The PDK used here is ASAP7 with modified .lib files: the timing, capacitance and power values were changed, while the .lef, .gds and wire RC files are unchanged. All results below are for the modified .lib, and differ from what the original PDK gives.

**config.mk**
```make
export PLATFORM = asap7
export DESIGN_NAME = ysyx_22040729_multicycle_ctrl
export DESIGN_NICKNAME = d
export VERILOG_FILES = /design/src/rtl/ysyx_22040729_multicycle_ctrl_pkg.sv /design/src/rtl/ysyx_22040729_multicycle_ctrl_reg.sv /design/src/rtl/ysyx_22040729_multicycle_ctrl.sv
export SDC_FILE = /design/constraint.sdc
export NUM_CORES = 1
export LEC_CHECK = 0
export BC_NLDM_LIB_FILES = /design/modified/asap7sc7p5t_AO_RVT_FF_nldm_211120.lib /design/modified/asap7sc7p5t_INVBUF_RVT_FF_nldm_220122.lib /design/modified/asap7sc7p5t_OA_RVT_FF_nldm_211120.lib /design/modified/asap7sc7p5t_SIMPLE_RVT_FF_nldm_211120.lib /design/modified/asap7sc7p5t_SEQ_RVT_FF_nldm_220123.lib
export BUFFER_PORTS_ARGS = -buffer_cell BUFx2_ASAP7_75t_R
export CAP_MARGIN = 20
export CORE_AREA = 1.5 1.5 10.9 20.4
export CORNER = BC
export DETAILED_ROUTE_END_ITERATION = 8
export DIE_AREA = 0 0 12.4 21.9
export GPL_ROUTABILITY_DRIVEN = 1
export PLACE_DENSITY = 0.7
export SYNTH_ARGS = -nofsm -noshare
export SYNTH_HDL_FRONTEND = slang
export SYNTH_SLANG_ARGS = --single-unit
```
**constraint.sdc**
```tcl
# times in ps, capacitances in fF
create_clock -name clk -period 295 [get_ports clk]
set_input_delay 59 -clock clk [delete_from_list [all_inputs] [get_ports clk]]
set_output_delay 59 -clock clk [all_outputs]
set_load 3 [all_outputs]
```
**src/rtl/ysyx_22040729_multicycle_ctrl_pkg.sv**
```systemverilog
// Shared definitions for the multi-cycle sequencer: state encoding, reset PC,
// the NOP that seeds the instruction latch, and the load writeback source code.
package ysyx_22040729_multicycle_ctrl_pkg;

  typedef enum logic [2:0] {
    S_FETCH = 3'd0,
    S_IWAIT = 3'd1,
    S_EXEC  = 3'd2,
    S_MREQ  = 3'd3,
    S_MWAIT = 3'd4,
    S_HALT  = 3'd5
  } state_e;

  localparam logic [63:0] RESET_PC_DEF   = 64'h8000_0000;
  localparam logic [31:0] NOP_INST       = 32'h0000_0013;
  localparam logic [1:0]  WDATA_SRC_LOAD = 2'b01;

endpackage

```
**src/rtl/ysyx_22040729_multicycle_ctrl_reg.sv**
```systemverilog
// Async-reset register primitive with write enable; reset value is a parameter.
module ysyx_22040729_multicycle_ctrl_reg #(
  parameter int               WIDTH     = 1,
  parameter logic [WIDTH-1:0] RESET_VAL = '0
) (
  input  logic             clk,
  input  logic             rst,
  input  logic             wen,
  input  logic [WIDTH-1:0] d,
  output logic [WIDTH-1:0] q
);

  always_ff @(posedge clk or posedge rst) begin
    if (rst)      q <= RESET_VAL;
    else if (wen) q <= d;
  end

endmodule

```
**src/rtl/ysyx_22040729_multicycle_ctrl.sv**
```systemverilog
// Multi-cycle sequencer: FETCH -> IWAIT -> EXEC [-> MREQ -> MWAIT] -> FETCH.
// Owns PC and the instruction latch; qualifies rf_we so each instruction writes once.
module ysyx_22040729_multicycle_ctrl
  import ysyx_22040729_multicycle_ctrl_pkg::*;
#(
  parameter int                    INST_WIDTH = 32,
  parameter int                    ADDR_WIDTH = 64,
  parameter logic [ADDR_WIDTH-1:0] RESET_PC   = ADDR_WIDTH'(RESET_PC_DEF)
) (
  input  logic                  clk,
  input  logic                  rst,
  output logic                  ifu_req_valid,
  input  logic                  ifu_req_ready,
  input  logic                  ifu_rsp_valid,
  input  logic [INST_WIDTH-1:0] ifu_rsp_inst,
  output logic [INST_WIDTH-1:0] inst,
  output logic [ADDR_WIDTH-1:0] pc,
  input  logic                  dec_rf_we,
  input  logic [1:0]            dec_rf_wdata_src,
  input  logic                  dec_mem_wen,
  input  logic                  dec_ebreak,
  input  logic [ADDR_WIDTH-1:0] next_pc,
  output logic                  lsu_req_valid,
  input  logic                  lsu_req_ready,
  output logic                  lsu_req_wen,
  input  logic                  lsu_rsp_valid,
  output logic                  rf_we,
  output logic                  inst_retired,
  output logic                  halt
);

  logic [2:0] state_raw_q;
  state_e     state_q;
  state_e     state_d;
  logic       pc_we;
  logic       inst_we;
  logic       is_mem;

  assign state_q = state_e'(state_raw_q);
  assign is_mem  = (dec_rf_wdata_src == WDATA_SRC_LOAD) || dec_mem_wen;

  ysyx_22040729_multicycle_ctrl_reg #(.WIDTH(3), .RESET_VAL(S_FETCH)) u_state_reg (
    .clk(clk), .rst(rst), .wen(1'b1), .d(state_d), .q(state_raw_q)
  );

  ysyx_22040729_multicycle_ctrl_reg #(.WIDTH(ADDR_WIDTH), .RESET_VAL(RESET_PC)) u_pc_reg (
    .clk(clk), .rst(rst), .wen(pc_we), .d(next_pc), .q(pc)
  );

  ysyx_22040729_multicycle_ctrl_reg #(.WIDTH(INST_WIDTH), .RESET_VAL(INST_WIDTH'(NOP_INST))) u_inst_reg (
    .clk(clk), .rst(rst), .wen(inst_we), .d(ifu_rsp_inst), .q(inst)
  );

  // Strobes are decoded from the current state so a write can only fire in the retire cycle.
  always_comb begin
    state_d       = state_q;
    pc_we         = 1'b0;
    inst_we       = 1'b0;
    ifu_req_valid = 1'b0;
    lsu_req_valid = 1'b0;
    rf_we         = 1'b0;
    inst_retired  = 1'b0;
    unique case (state_q)
      S_FETCH: begin
        ifu_req_valid = 1'b1;
        if (ifu_req_ready) state_d = S_IWAIT;
      end
      S_IWAIT: begin
        if (ifu_rsp_valid) begin
          inst_we = 1'b1;
          state_d = S_EXEC;
        end
      end
      S_EXEC: begin
        if (dec_ebreak) begin
          state_d = S_HALT;
        end else if (is_mem) begin
          state_d = S_MREQ;
        end else begin
          rf_we        = dec_rf_we;
          pc_we        = 1'b1;
          inst_retired = 1'b1;
          state_d      = S_FETCH;
        end
      end
      S_MREQ: begin
        lsu_req_valid = 1'b1;
        if (lsu_req_ready) state_d = S_MWAIT;
      end
      S_MWAIT: begin
        if (lsu_rsp_valid) begin
          rf_we        = dec_rf_we;
          pc_we        = 1'b1;
          inst_retired = 1'b1;
          state_d      = S_FETCH;
        end
      end
      S_HALT:  state_d = S_HALT;
      default: state_d = S_FETCH;
    endcase
  end

  assign lsu_req_wen = lsu_req_valid & dec_mem_wen;
  assign halt        = (state_q == S_HALT);

endmodule

```
**asap7_excerpts/config.mk**
```make
# Some lines of asap7/config.mk
# A value set with ?= is a default, which the design's own settings replace.
export DONT_USE_CELLS          = *x1p*_ASAP7* *xp*_ASAP7*
export DONT_USE_CELLS          += SDF* ICG*
export PLACE_DENSITY ?= 0.60
export MIN_ROUTING_LAYER       ?= M2
export MIN_CLK_ROUTING_LAYER   ?= M4
export MAX_ROUTING_LAYER       ?= M7
```
**asap7_excerpts/tech.lef**
```lef
# Some lines of asap7/lef/asap7_tech_1x_201209.lef
LAYER M1
  TYPE ROUTING ;
  DIRECTION VERTICAL ;
  PITCH 0.036 ;
  WIDTH 0.018 ;
END M1
LAYER M2
  TYPE ROUTING ;
  DIRECTION HORIZONTAL ;
  WIDTH 0.018 ;
  PITCH 0.045 0.036 ;
END M2
LAYER M3
  TYPE ROUTING ;
  DIRECTION VERTICAL ;
  PITCH 0.036 ;
  WIDTH 0.018 ;
END M3
LAYER M4
  TYPE ROUTING ;
  DIRECTION HORIZONTAL ;
  PITCH 0.048 ;
  WIDTH 0.024 ;
END M4
LAYER M5
  TYPE ROUTING ;
  DIRECTION VERTICAL ;
  PITCH 0.048 ;
  WIDTH 0.024 ;
END M5
LAYER M6
  TYPE ROUTING ;
  DIRECTION HORIZONTAL ;
  PITCH 0.064 ;
  WIDTH 0.032 ;
END M6
LAYER M7
  TYPE ROUTING ;
  DIRECTION VERTICAL ;
  PITCH 0.064 ;
  WIDTH 0.032 ;
  TYPE ROUTING ;
  DIRECTION VERTICAL ;
END M7
# Some lines of asap7/lef/asap7sc7p5t_28_R_1x_220121a.lef
SITE asap7sc7p5t
  CLASS CORE ;
  SIZE 0.054 BY 0.270 ;
END asap7sc7p5t
```
**asap7_excerpts/setRC.tcl**
```tcl
# Some lines of asap7/setRC.tcl
# kohm/um and fF/um, for estimates until the routed wires are extracted.
set_layer_rc -layer M2 -resistance 4.62311E-02 -capacitance 1.84542E-01
set_layer_rc -layer M3 -resistance 3.63251E-02 -capacitance 1.53955E-01
set_layer_rc -layer M4 -resistance 2.03083E-02 -capacitance 1.89434E-01
set_layer_rc -layer M5 -resistance 1.93005E-02 -capacitance 1.71593E-01
set_layer_rc -layer M6 -resistance 1.18619E-02 -capacitance 1.76146E-01
set_layer_rc -layer M7 -resistance 1.25311E-02 -capacitance 1.47030E-01
set_wire_rc -signal -resistance 3.23151E-02 -capacitance 1.73323E-01
set_wire_rc -clock -resistance 5.13971E-02 -capacitance 1.44549E-01
```
**asap7_excerpts/modified/cells.lib**
```liberty
/* Modified .lib (not the original ASAP7 values) */
/* Excerpt of the modified library that the flow read. Cells: for some kinds of gate, the type with
   the most total area after synthesis. It also covers part of the worst setup path after synthesis.
   Some of that path's arcs have their delay table, with only the index points near the path's slews
   and loads. Of an arc's conditions, only those that set its delay on the path are kept. The other
   tables are samples, cut to their first index points. All files have the units and conditions of
   the first. Everything else is left out. */
/* /design/modified/asap7sc7p5t_AO_RVT_FF_nldm_211120.lib (modified) */
library (asap7sc7p5t_AO_RVT_FF_nldm_211120) {
  delay_model : table_lookup;
  capacitive_load_unit (1,ff);
  leakage_power_unit : "1pW";
  time_unit : "1ps";
  voltage_unit : "1V";
  nom_voltage : 0.77;
  lu_table_template (delay_template_7x7_x1) {
    variable_1 : input_net_transition;
    variable_2 : total_output_net_capacitance;
  }
  power_lut_template (power_template_7x7_x1) {
    variable_1 : input_transition_time;
    variable_2 : total_output_net_capacitance;
  }
  cell (AO21x2_ASAP7_75t_R) {
    area : 0.10206;
    leakage_power () {
      value : 273.584;
    }
    pin (Y) {
      direction : output;
      function : "(A1 * A2) + (B)";
      timing () {
        related_pin : "B";
        timing_sense : positive_unate;
        timing_type : combinational;
        when : "(!A1 * A2)";
        cell_fall (delay_template_7x7_x1) {
          index_1 ("5, 10");
          index_2 ("1.44, 2.88");
          values ( \
            "19.451, 22.1083", \
            "20.6569, 23.3234" \
          );
        }
      }
      internal_power () {
        related_pin : "B";
        when : "(!A1 * !A2)";
        rise_power (power_template_7x7_x1) {
          index_1 ("5, 10, 20");
          index_2 ("1.44, 2.88, 5.76");
          values ( \
            "0.295079, 0.309853, 0.325434", \
            "0.28013, 0.291486, 0.309207", \
            "0.28249, 0.28629, 0.304881" \
          );
        }
      }
    }
    pin (A1) {
      direction : input;
      capacitance : 0.774544;
      rise_capacitance : 0.774544;
      fall_capacitance : 0.766134;
    }
    pin (A2) {
      direction : input;
      capacitance : 0.794447;
      rise_capacitance : 0.794353;
      fall_capacitance : 0.794447;
    }
    pin (B) {
      direction : input;
      capacitance : 0.794764;
      rise_capacitance : 0.78577;
      fall_capacitance : 0.794764;
    }
  }
}
/* /design/modified/asap7sc7p5t_INVBUF_RVT_FF_nldm_220122.lib (modified) */
library (asap7sc7p5t_INVBUF_RVT_FF_nldm_211120) {
  lu_table_template (delay_template_7x7_x1) {
    variable_1 : input_net_transition;
    variable_2 : total_output_net_capacitance;
  }
  cell (BUFx3_ASAP7_75t_R) {
    area : 0.08748;
    leakage_power () {
      value : 234.837;
    }
    pin (Y) {
      direction : output;
      function : "A";
    }
    pin (A) {
      direction : input;
      capacitance : 0.804475;
      rise_capacitance : 0.804305;
      fall_capacitance : 0.804475;
    }
  }
  cell (BUFx4f_ASAP7_75t_R) {
    area : 0.11664;
    pin (Y) {
      direction : output;
      function : "A";
      timing () {
        related_pin : "A";
        timing_sense : positive_unate;
        timing_type : combinational;
        cell_rise (delay_template_7x7_x1) {
          index_1 ("10, 20");
          index_2 ("5.76, 11.52, 23.04");
          values ( \
            "13.9071, 17.4455, 24.167", \
            "16.1809, 19.7038, 26.4015" \
          );
        }
      }
    }
    pin (A) {
      direction : input;
      capacitance : 1.26434;
      rise_capacitance : 1.26434;
      fall_capacitance : 1.26369;
    }
  }
  cell (INVx1_ASAP7_75t_R) {
    area : 0.04374;
    leakage_power () {
      value : 44.6842;
    }
    pin (Y) {
      direction : output;
      function : "!A";
      timing () {
        related_pin : "A";
        timing_sense : negative_unate;
        timing_type : combinational;
        cell_rise (delay_template_7x7_x1) {
          index_1 ("5, 10, 20");
          index_2 ("0.72, 1.44, 2.88");
          values ( \
            "4.89066, 6.75026, 10.3917", \
            "6.28242, 8.33379, 11.9588", \
            "8.25202, 10.9769, 15.2706" \
          );
        }
      }
    }
    pin (A) {
      direction : input;
      capacitance : 0.635856;
      rise_capacitance : 0.635821;
      fall_capacitance : 0.635856;
    }
  }
}
/* /design/modified/asap7sc7p5t_OA_RVT_FF_nldm_211120.lib (modified) */
library (asap7sc7p5t_OA_RVT_FF_nldm_211120) {
  lu_table_template (delay_template_7x7_x1) {
    variable_1 : input_net_transition;
    variable_2 : total_output_net_capacitance;
  }
  power_lut_template (power_template_7x7_x1) {
    variable_1 : input_transition_time;
    variable_2 : total_output_net_capacitance;
  }
  cell (OA211x2_ASAP7_75t_R) {
    area : 0.11664;
    leakage_power () {
      value : 143.93;
    }
    pin (Y) {
      direction : output;
      function : "(A1 * B * C) + (A2 * B * C)";
      internal_power () {
        related_pin : "C";
        when : "(!A1 * A2 * B)";
        rise_power (power_template_7x7_x1) {
          index_1 ("5, 10, 20");
          index_2 ("1.44, 2.88");
          values ( \
            "0.263639, 0.270531", \
            "0.261195, 0.267853", \
            "0.25816, 0.263785" \
          );
        }
      }
    }
    pin (A1) {
      direction : input;
      capacitance : 0.487049;
      rise_capacitance : 0.482975;
      fall_capacitance : 0.487049;
    }
    pin (A2) {
      direction : input;
      capacitance : 0.513377;
      rise_capacitance : 0.51306;
      fall_capacitance : 0.513377;
    }
    pin (B) {
      direction : input;
      capacitance : 0.393315;
      rise_capacitance : 0.393315;
      fall_capacitance : 0.387262;
    }
    pin (C) {
      direction : input;
      capacitance : 0.402535;
      rise_capacitance : 0.402535;
      fall_capacitance : 0.395228;
    }
  }
  cell (OAI21x1_ASAP7_75t_R) {
    area : 0.11664;
    pin (Y) {
      direction : output;
      function : "(!A1 * !A2) + (!B)";
      timing () {
        related_pin : "A1";
        timing_sense : negative_unate;
        timing_type : combinational;
        cell_rise (delay_template_7x7_x1) {
          index_1 ("5, 10, 20, 40");
          index_2 ("1.44, 2.88");
          values ( \
            "8.96764, 12.4522", \
            "10.3545, 13.8497", \
            "13.136, 16.88", \
            "17.0068, 21.8121" \
          );
        }
      }
    }
    pin (A1) {
      direction : input;
      capacitance : 1.11529;
      rise_capacitance : 1.11529;
      fall_capacitance : 1.10243;
    }
    pin (A2) {
      direction : input;
      capacitance : 0.971028;
      rise_capacitance : 0.969849;
      fall_capacitance : 0.971028;
    }
    pin (B) {
      direction : input;
      capacitance : 1.241;
      rise_capacitance : 1.24044;
      fall_capacitance : 1.241;
    }
  }
}
/* /design/modified/asap7sc7p5t_SIMPLE_RVT_FF_nldm_211120.lib (modified) */
library (asap7sc7p5t_SIMPLE_RVT_FF_nldm_250407) {
  lu_table_template (delay_template_7x7) {
    variable_1 : input_net_transition;
    variable_2 : total_output_net_capacitance;
  }
  cell (AND2x2_ASAP7_75t_R) {
    area : 0.08748;
    pin (Y) {
      direction : output;
      function : "(A * B)";
      timing () {
        related_pin : "B";
        timing_sense : positive_unate;
        timing_type : combinational;
        cell_rise (delay_template_7x7) {
          index_1 ("5, 10, 20");
          index_2 ("2.88, 5.76");
          values ( \
            "19.2823, 24.1618", \
            "20.9139, 25.8085", \
            "23.9257, 28.8435" \
          );
        }
      }
    }
    pin (A) {
      direction : input;
      capacitance : 0.667322;
      rise_capacitance : 0.667322;
      fall_capacitance : 0.653998;
    }
    pin (B) {
      direction : input;
      capacitance : 0.680873;
      rise_capacitance : 0.679844;
      fall_capacitance : 0.680873;
    }
  }
  cell (AND3x1_ASAP7_75t_R) {
    area : 0.08748;
    cell_leakage_power : 156.692;
    leakage_power () {
      value : 156.692;
    }
    pin (Y) {
      direction : output;
      function : "(A * B * C)";
    }
    pin (A) {
      direction : input;
      capacitance : 0.77092;
      rise_capacitance : 0.769858;
      fall_capacitance : 0.77092;
    }
    pin (B) {
      direction : input;
      capacitance : 0.722687;
      rise_capacitance : 0.722687;
      fall_capacitance : 0.709506;
    }
    pin (C) {
      direction : input;
      capacitance : 0.761592;
      rise_capacitance : 0.761592;
      fall_capacitance : 0.747504;
    }
  }
  cell (NAND2x1_ASAP7_75t_R) {
    area : 0.08748;
    cell_leakage_power : 102.962;
    leakage_power () {
      value : 102.962;
    }
    pin (Y) {
      direction : output;
      function : "(!A) + (!B)";
      timing () {
        related_pin : "A";
        timing_sense : negative_unate;
        timing_type : combinational;
        cell_rise (delay_template_7x7) {
          index_1 ("5, 10, 20");
          index_2 ("0.72, 1.44, 2.88");
          values ( \
            "6.1264, 7.70819, 10.7829", \
            "7.42124, 9.01248, 12.1082", \
            "9.7125, 11.6058, 14.8236" \
          );
        }
      }
    }
    pin (A) {
      direction : input;
      capacitance : 0.884764;
      rise_capacitance : 0.884764;
      fall_capacitance : 0.857154;
    }
    pin (B) {
      direction : input;
      capacitance : 0.886051;
      rise_capacitance : 0.884731;
      fall_capacitance : 0.886051;
    }
  }
  cell (OR2x2_ASAP7_75t_R) {
    area : 0.08748;
    pin (Y) {
      direction : output;
      function : "(A) + (B)";
      timing () {
        related_pin : "A";
        timing_sense : positive_unate;
        timing_type : combinational;
        cell_fall (delay_template_7x7) {
          index_1 ("5, 10, 20");
          index_2 ("1.44, 2.88, 5.76");
          values ( \
            "13.7948, 15.8342, 19.2333", \
            "14.7791, 16.8168, 20.2205", \
            "16.634, 18.6726, 22.0724" \
          );
        }
      }
    }
    pin (A) {
      direction : input;
      capacitance : 0.711908;
      rise_capacitance : 0.696274;
      fall_capacitance : 0.711908;
    }
    pin (B) {
      direction : input;
      capacitance : 0.709332;
      rise_capacitance : 0.709332;
      fall_capacitance : 0.708624;
    }
  }
  cell (OR4x1_ASAP7_75t_R) {
    area : 0.10206;
    cell_leakage_power : 117.459;
    leakage_power () {
      value : 117.459;
    }
    pin (Y) {
      direction : output;
      function : "(A) + (B) + (C) + (D)";
    }
    pin (A) {
      direction : input;
      capacitance : 0.814593;
      rise_capacitance : 0.814593;
      fall_capacitance : 0.812671;
    }
    pin (B) {
      direction : input;
      capacitance : 0.76092;
      rise_capacitance : 0.746659;
      fall_capacitance : 0.76092;
    }
    pin (C) {
      direction : input;
      capacitance : 0.759294;
      rise_capacitance : 0.743586;
      fall_capacitance : 0.759294;
    }
    pin (D) {
      direction : input;
      capacitance : 0.781749;
      rise_capacitance : 0.764671;
      fall_capacitance : 0.781749;
    }
  }
  cell (TIEHIx1_ASAP7_75t_R) {
    area : 0.04374;
    cell_leakage_power : 1.24538;
    leakage_power () {
      value : 1.24538;
    }
    pin (H) {
      direction : output;
      function : "1";
    }
  }
  cell (XOR2x2_ASAP7_75t_R) {
    area : 0.16038;
    cell_leakage_power : 219.231;
    leakage_power () {
      value : 219.231;
    }
    pin (Y) {
      direction : output;
      function : "(A * !B) + (!A * B)";
      timing () {
        related_pin : "A";
        timing_sense : non_unate;
        timing_type : combinational;
        cell_rise (delay_template_7x7) {
          index_1 ("5, 10, 20");
          index_2 ("1.44, 2.88");
          values ( \
            "17.6032, 19.5733", \
            "18.7214, 20.6946", \
            "20.666, 22.6409" \
          );
        }
      }
    }
    pin (A) {
      direction : input;
      capacitance : 0.836494;
      rise_capacitance : 0.771724;
      fall_capacitance : 0.836494;
    }
    pin (B) {
      direction : input;
      capacitance : 0.908662;
      rise_capacitance : 0.908662;
      fall_capacitance : 0.903168;
    }
  }
}
/* /design/modified/asap7sc7p5t_SEQ_RVT_FF_nldm_220123.lib (modified) */
library (asap7sc7p5t_SEQ_RVT_FF_nldm_220123) {
  lu_table_template (delay_template_7x7) {
    variable_1 : input_net_transition;
    variable_2 : total_output_net_capacitance;
  }
  power_lut_template (passive_power_template_7x1) {
    variable_1 : input_transition_time;
  }
  cell (DFFASRHQNx1_ASAP7_75t_R) {
    area : 0.37908;
    leakage_power () {
      value : 293.633;
    }
    pin (QN) {
      direction : output;
      function : "IQN";
      timing () {
        related_pin : "CLK";
        timing_sense : non_unate;
        timing_type : rising_edge;
        cell_rise (delay_template_7x7) {
          index_1 ("5, 10");
          index_2 ("0.72, 1.44");
          values ( \
            "32.8801, 36.0235", \
            "34.2285, 37.3809" \
          );
        }
      }
    }
    pin (CLK) {
      direction : input;
      capacitance : 0.548436;
      rise_capacitance : 0.548436;
      fall_capacitance : 0.548224;
      internal_power () {
        when : "(!D * !RESETN * !SETN * !QN)";
        rise_power (passive_power_template_7x1) {
          index_1 ("5, 10");
          values ( \
            "0.3345, 0.32966" \
          );
        }
      }
    }
    pin (D) {
      direction : input;
      capacitance : 0.679538;
      rise_capacitance : 0.679538;
      fall_capacitance : 0.676357;
    }
    pin (RESETN) {
      direction : input;
      capacitance : 0.875171;
      rise_capacitance : 0.875171;
      fall_capacitance : 0.87233;
    }
    pin (SETN) {
      direction : input;
      capacitance : 1.26926;
      rise_capacitance : 1.2667;
      fall_capacitance : 1.26926;
    }
    ff (IQN,IQNN) {
      clear : "!SETN";
      clocked_on : "CLK";
      next_state : "!D";
      preset : "!RESETN";
    }
  }
}
```
(results with the modified .lib)
### The excerpt's cells in the synthesized netlist

Instances and area
* DFFASRHQNx1: number 99, area 37.529 um^2
* OA211x2: number 66, area 7.698 um^2
* AO21x2: number 61, area 6.226 um^2
* INVx1: number 104, area 4.549 um^2
* NAND2x1: number 32, area 2.799 um^2
* BUFx3: number 17, area 1.487 um^2
* AND3x1: number 5, area 0.437 um^2
* OR4x1: number 3, area 0.306 um^2
* AND2x2: number 3, area 0.262 um^2
* XOR2x2: number 1, area 0.160 um^2
* BUFx4f: number 1, area 0.117 um^2
* OAI21x1: number 1, area 0.117 um^2
* OR2x2: number 1, area 0.087 um^2
* TIEHIx1: number 1, area 0.044 um^2
* other types (11): number 73, area 7.275 um^2
* all cells: number 468, area 69.095 um^2

### Worst setup path after synthesis, arc by arc

Ideal clock, no wire load.

* kind: input -> output
* input arrival: 59.0 ps

Arc by arc
* OR2x2: arc A -> Y, edge in and out fall -> fall, slew at the input 0.0 ps, output load 0.79 fF, arc delay 11.9 ps
* AO21x2: arc B -> Y, edge in and out fall -> fall, slew at the input 5.3 ps, output load 2.58 fF, arc delay 21.6 ps
* OAI21x1: arc A1 -> Y, edge in and out fall -> rise, slew at the input 11.7 ps, output load 2.14 fF, arc delay 12.6 ps
* BUFx3: arc A -> Y, edge in and out rise -> rise, slew at the input 17.8 ps, output load 8.44 fF, arc delay 19.1 ps
* BUFx4f: arc A -> Y, edge in and out rise -> rise, slew at the input 17.2 ps, output load 10.03 fF, arc delay 18.2 ps
* AND2x2: arc B -> Y, edge in and out rise -> rise, slew at the input 15.7 ps, output load 3.00 fF, arc delay 22.8 ps

* data arrival time: 165.2 ps
* data required time: 236.0 ps
* path slack: 70.8 ps

(results with the modified .lib)
==> results.cfg <==
[status]
status = complete, no violations

[placed_design]
post_dp_cell_area_um2 = 90.2
io_buffers = 208
routabilityCongestion = 0.542
dpl.hpwl_um = 1480
place_ws_ps = 61.2

[pwr]
p_per_area_nw_per_um2 = 31000
leakage_nw = 68.0
peakVddDrop_mv = 6.21
power.total_mw = 2.85

[floorplanning]
initial_utilization = 0.397
coreArea_um2 = 174
die_width_um = 12.4
num_rows = 69
dieArea_um2 = 272
die_h_um = 21.9
io_pins = 209

[setup_path]
cp_max_fo = 19
critPathArrivalTime_ps = 212
crit_chain = BUFx3 -> INVx1 -> OR3x1 -> OAI21x1 -> BUFx3 -> BUFx2
r2r-start = u_state_reg.q[1]
crit_start = u_state_reg.q[2]
r2r_setup_slack_ps = 75
cp-end-kind = output pin
path_class = flop to output pin
cp-start-kind = flop
worstPathRequired_ps = 236
crit_top_cell = BUFx3
cpPeakStageDelay_ps = 37
worst_path_max_delay_cell = DFFASRHQNx1

[sta]
period_needed_ps = 271
tightest_slew_ps = 115
timing.slew.headroom = 0.642
fin_ws_ps = 23.7
fin_skew_ps = 3.79
rsz0062_at_grt = no
finalSetupViolCount = 0
fmax_mhz = 3690
final.setup.tns_ps = 0
hold_violations = 0
slew_violations = 0
finalCritPeriodShare = 0.920

[grt]
grt-ovfl-total = 0
grt_pass1_vias = 5455
grtUsageTotal = 0.0846
grt_pass1_wl_um = 2880
grt_max_degree = 66

[routing]
dr_wl_m3_um = 966
drt_iter0_markers = 124
wire_per_inst_um = 2.11
ant_nets = 0
firstDrtPassIters = 4
via_per_inst = 6.10
vias = 5499
drc_errors = 0
wl_um = 1900
top_layer_used = M5
drt-m2-wl_um = 532
wl_m4_um = 193

[worst_hold_path]
min_from = ifu_rsp_inst[1]
worst_hold_path_type = input pin to flop

[yosys]
ys_warn_count = 1
ys_seq_area_frac = 0.543
synth_cell_types = 25
avgSynthCellArea_um2 = 0.148
synthesis.area_um2 = 69.1
ys_seq_elements = 99
synthCells = 468

[cells_and_area]
multiInputGateArea_um2 = 23.2
synthToLayoutAreaGrowth_pct = 32.9
stdcell_area_um2 = 91.8
antennaDiodeCount = 0
drive_above_1_share = 0.531
seqCellArea_um2 = 37.5
nFillCells = 996
fin_nets = 866

[clock_network]
htreeDepth = 3
cts_resized = 0
cts.sinks = 99
cts_tree = done
cts_setup_buffers = 0
cts_buffer_depth = 2
clk_pin_slew_worst_paths_ps = 19
cts-hold-fix-buffers = 0
cts-root-buf = BUFx4
clkLatencyLatePin_ps = 44
cts_made_buffers = 9

[job]
cap_violations = 0
==> registers in the layout (all words and copies together), names as in the netlist <==
signal / cells
u_pc_reg.q: 64
u_state_reg.q: 3
u_inst_reg.q: 32
==> placed cells by master (no fill, tap or decap), drive strengths merged <==
cell / instances
AND2: 3
AND3: 5
AND4: 2
AO21: 69
AO32: 1
BUF: 232
DFFASRHQN: 99
INV: 109
NAND2: 33
OA21: 35
OA211: 66
OAI21: 1
OR2: 1
OR3: 4
OR4: 3
TIEHI: 99
XOR2: 1
==> final cells by class <==
cell class / instances / share of cell area
Clock buffer: 12 / 0.0164
Clock inverter: 3 / 0.00191
Inverter: 106 / 0.0511
Multi-Input combinational cell: 224 / 0.253
Sequential cell: 99 / 0.409
Tap cell: 138 / 0.0438
Tie cell: 99 / 0.0472
Timing Repair Buffer: 220 / 0.178
==> layer usage <==
metal  vias up  track usage
M7           -            0
M1        2003            -
M3         440        0.181
M5           0       0.0582
M6           0            0
M4         175       0.0295
M2        2881        0.145
==> power breakdown <==
group,internal (mW),switching [mW]
registers,0.838,0.109
clock network,0.124,0.172
logic,0.874,0.732
==> through the flow <==
stage / utilization / cells / hold slack [ps]
floorplan: - / 566 / 40.0
global placement: 0.518 / 886 / 40.7
detailed placement: 0.518 / 886 / 40.9
CTS: 0.528 / 901 / 25.1
global route: 0.528 / 901 / 23.3
finish: 0.528 / 901 / 27.1
==> cell families after synthesis <==
group           synth area share
flops                      0.543
buf+inv                    0.120
compound gates             0.267
other cells             0.000633
simple gates              0.0667
xor+xnor                 0.00232
==> synth_stat cells <==
master | count | area, um^2
INVx1 | 104 | 4.55
DFFASRHQNx1 | 99 | 37.5
OA211x2 | 66 | 7.70
AO21x2 | 61 | 6.23
OA21x2 | 35 | 3.57
NAND2x1 | 32 | 2.80
BUFx3 | 17 | 1.49
BUFx2 | 12 | 0.875
AO21x1 | 8 | 0.700
BUFx6f | 8 | 1.17
AND3x1 | 5 | 0.437
AND2x2 | 3 | 0.262
OR3x1 | 3 | 0.262
OR4x1 | 3 | 0.306
AND4x1 | 2 | 0.204
AO32x1 | 1 | 0.117
BUFx4f | 1 | 0.117
INVx2 | 1 | 0.0583
INVx3 | 1 | 0.0729
NAND2x2 | 1 | 0.146
OAI21x1 | 1 | 0.117
OR2x2 | 1 | 0.0875
OR3x2 | 1 | 0.102
TIEHIx1 | 1 | 0.0437
XOR2x2 | 1 | 0.160
==> worst max-delay path: cells and delay by family, from the launching register on <==
family	cells	cell delay, ps
compound gates	1	16
buf+inv	4	87
flops	1	37
simple gates	1	24
==> final timing paths <==
check	end	cells past startpoint
setup / recovery	inst_retired	6
min in group asynchronous	u_pc_reg.q[32]	2
setup reg to reg	u_inst_reg.q[4]	5
hold / removal	u_inst_reg.q[1]	2
max in group asynchronous	u_pc_reg.q[48]	3
hold reg to reg	u_inst_reg.q[19]	2
Power figures use the tool's default switching activity.
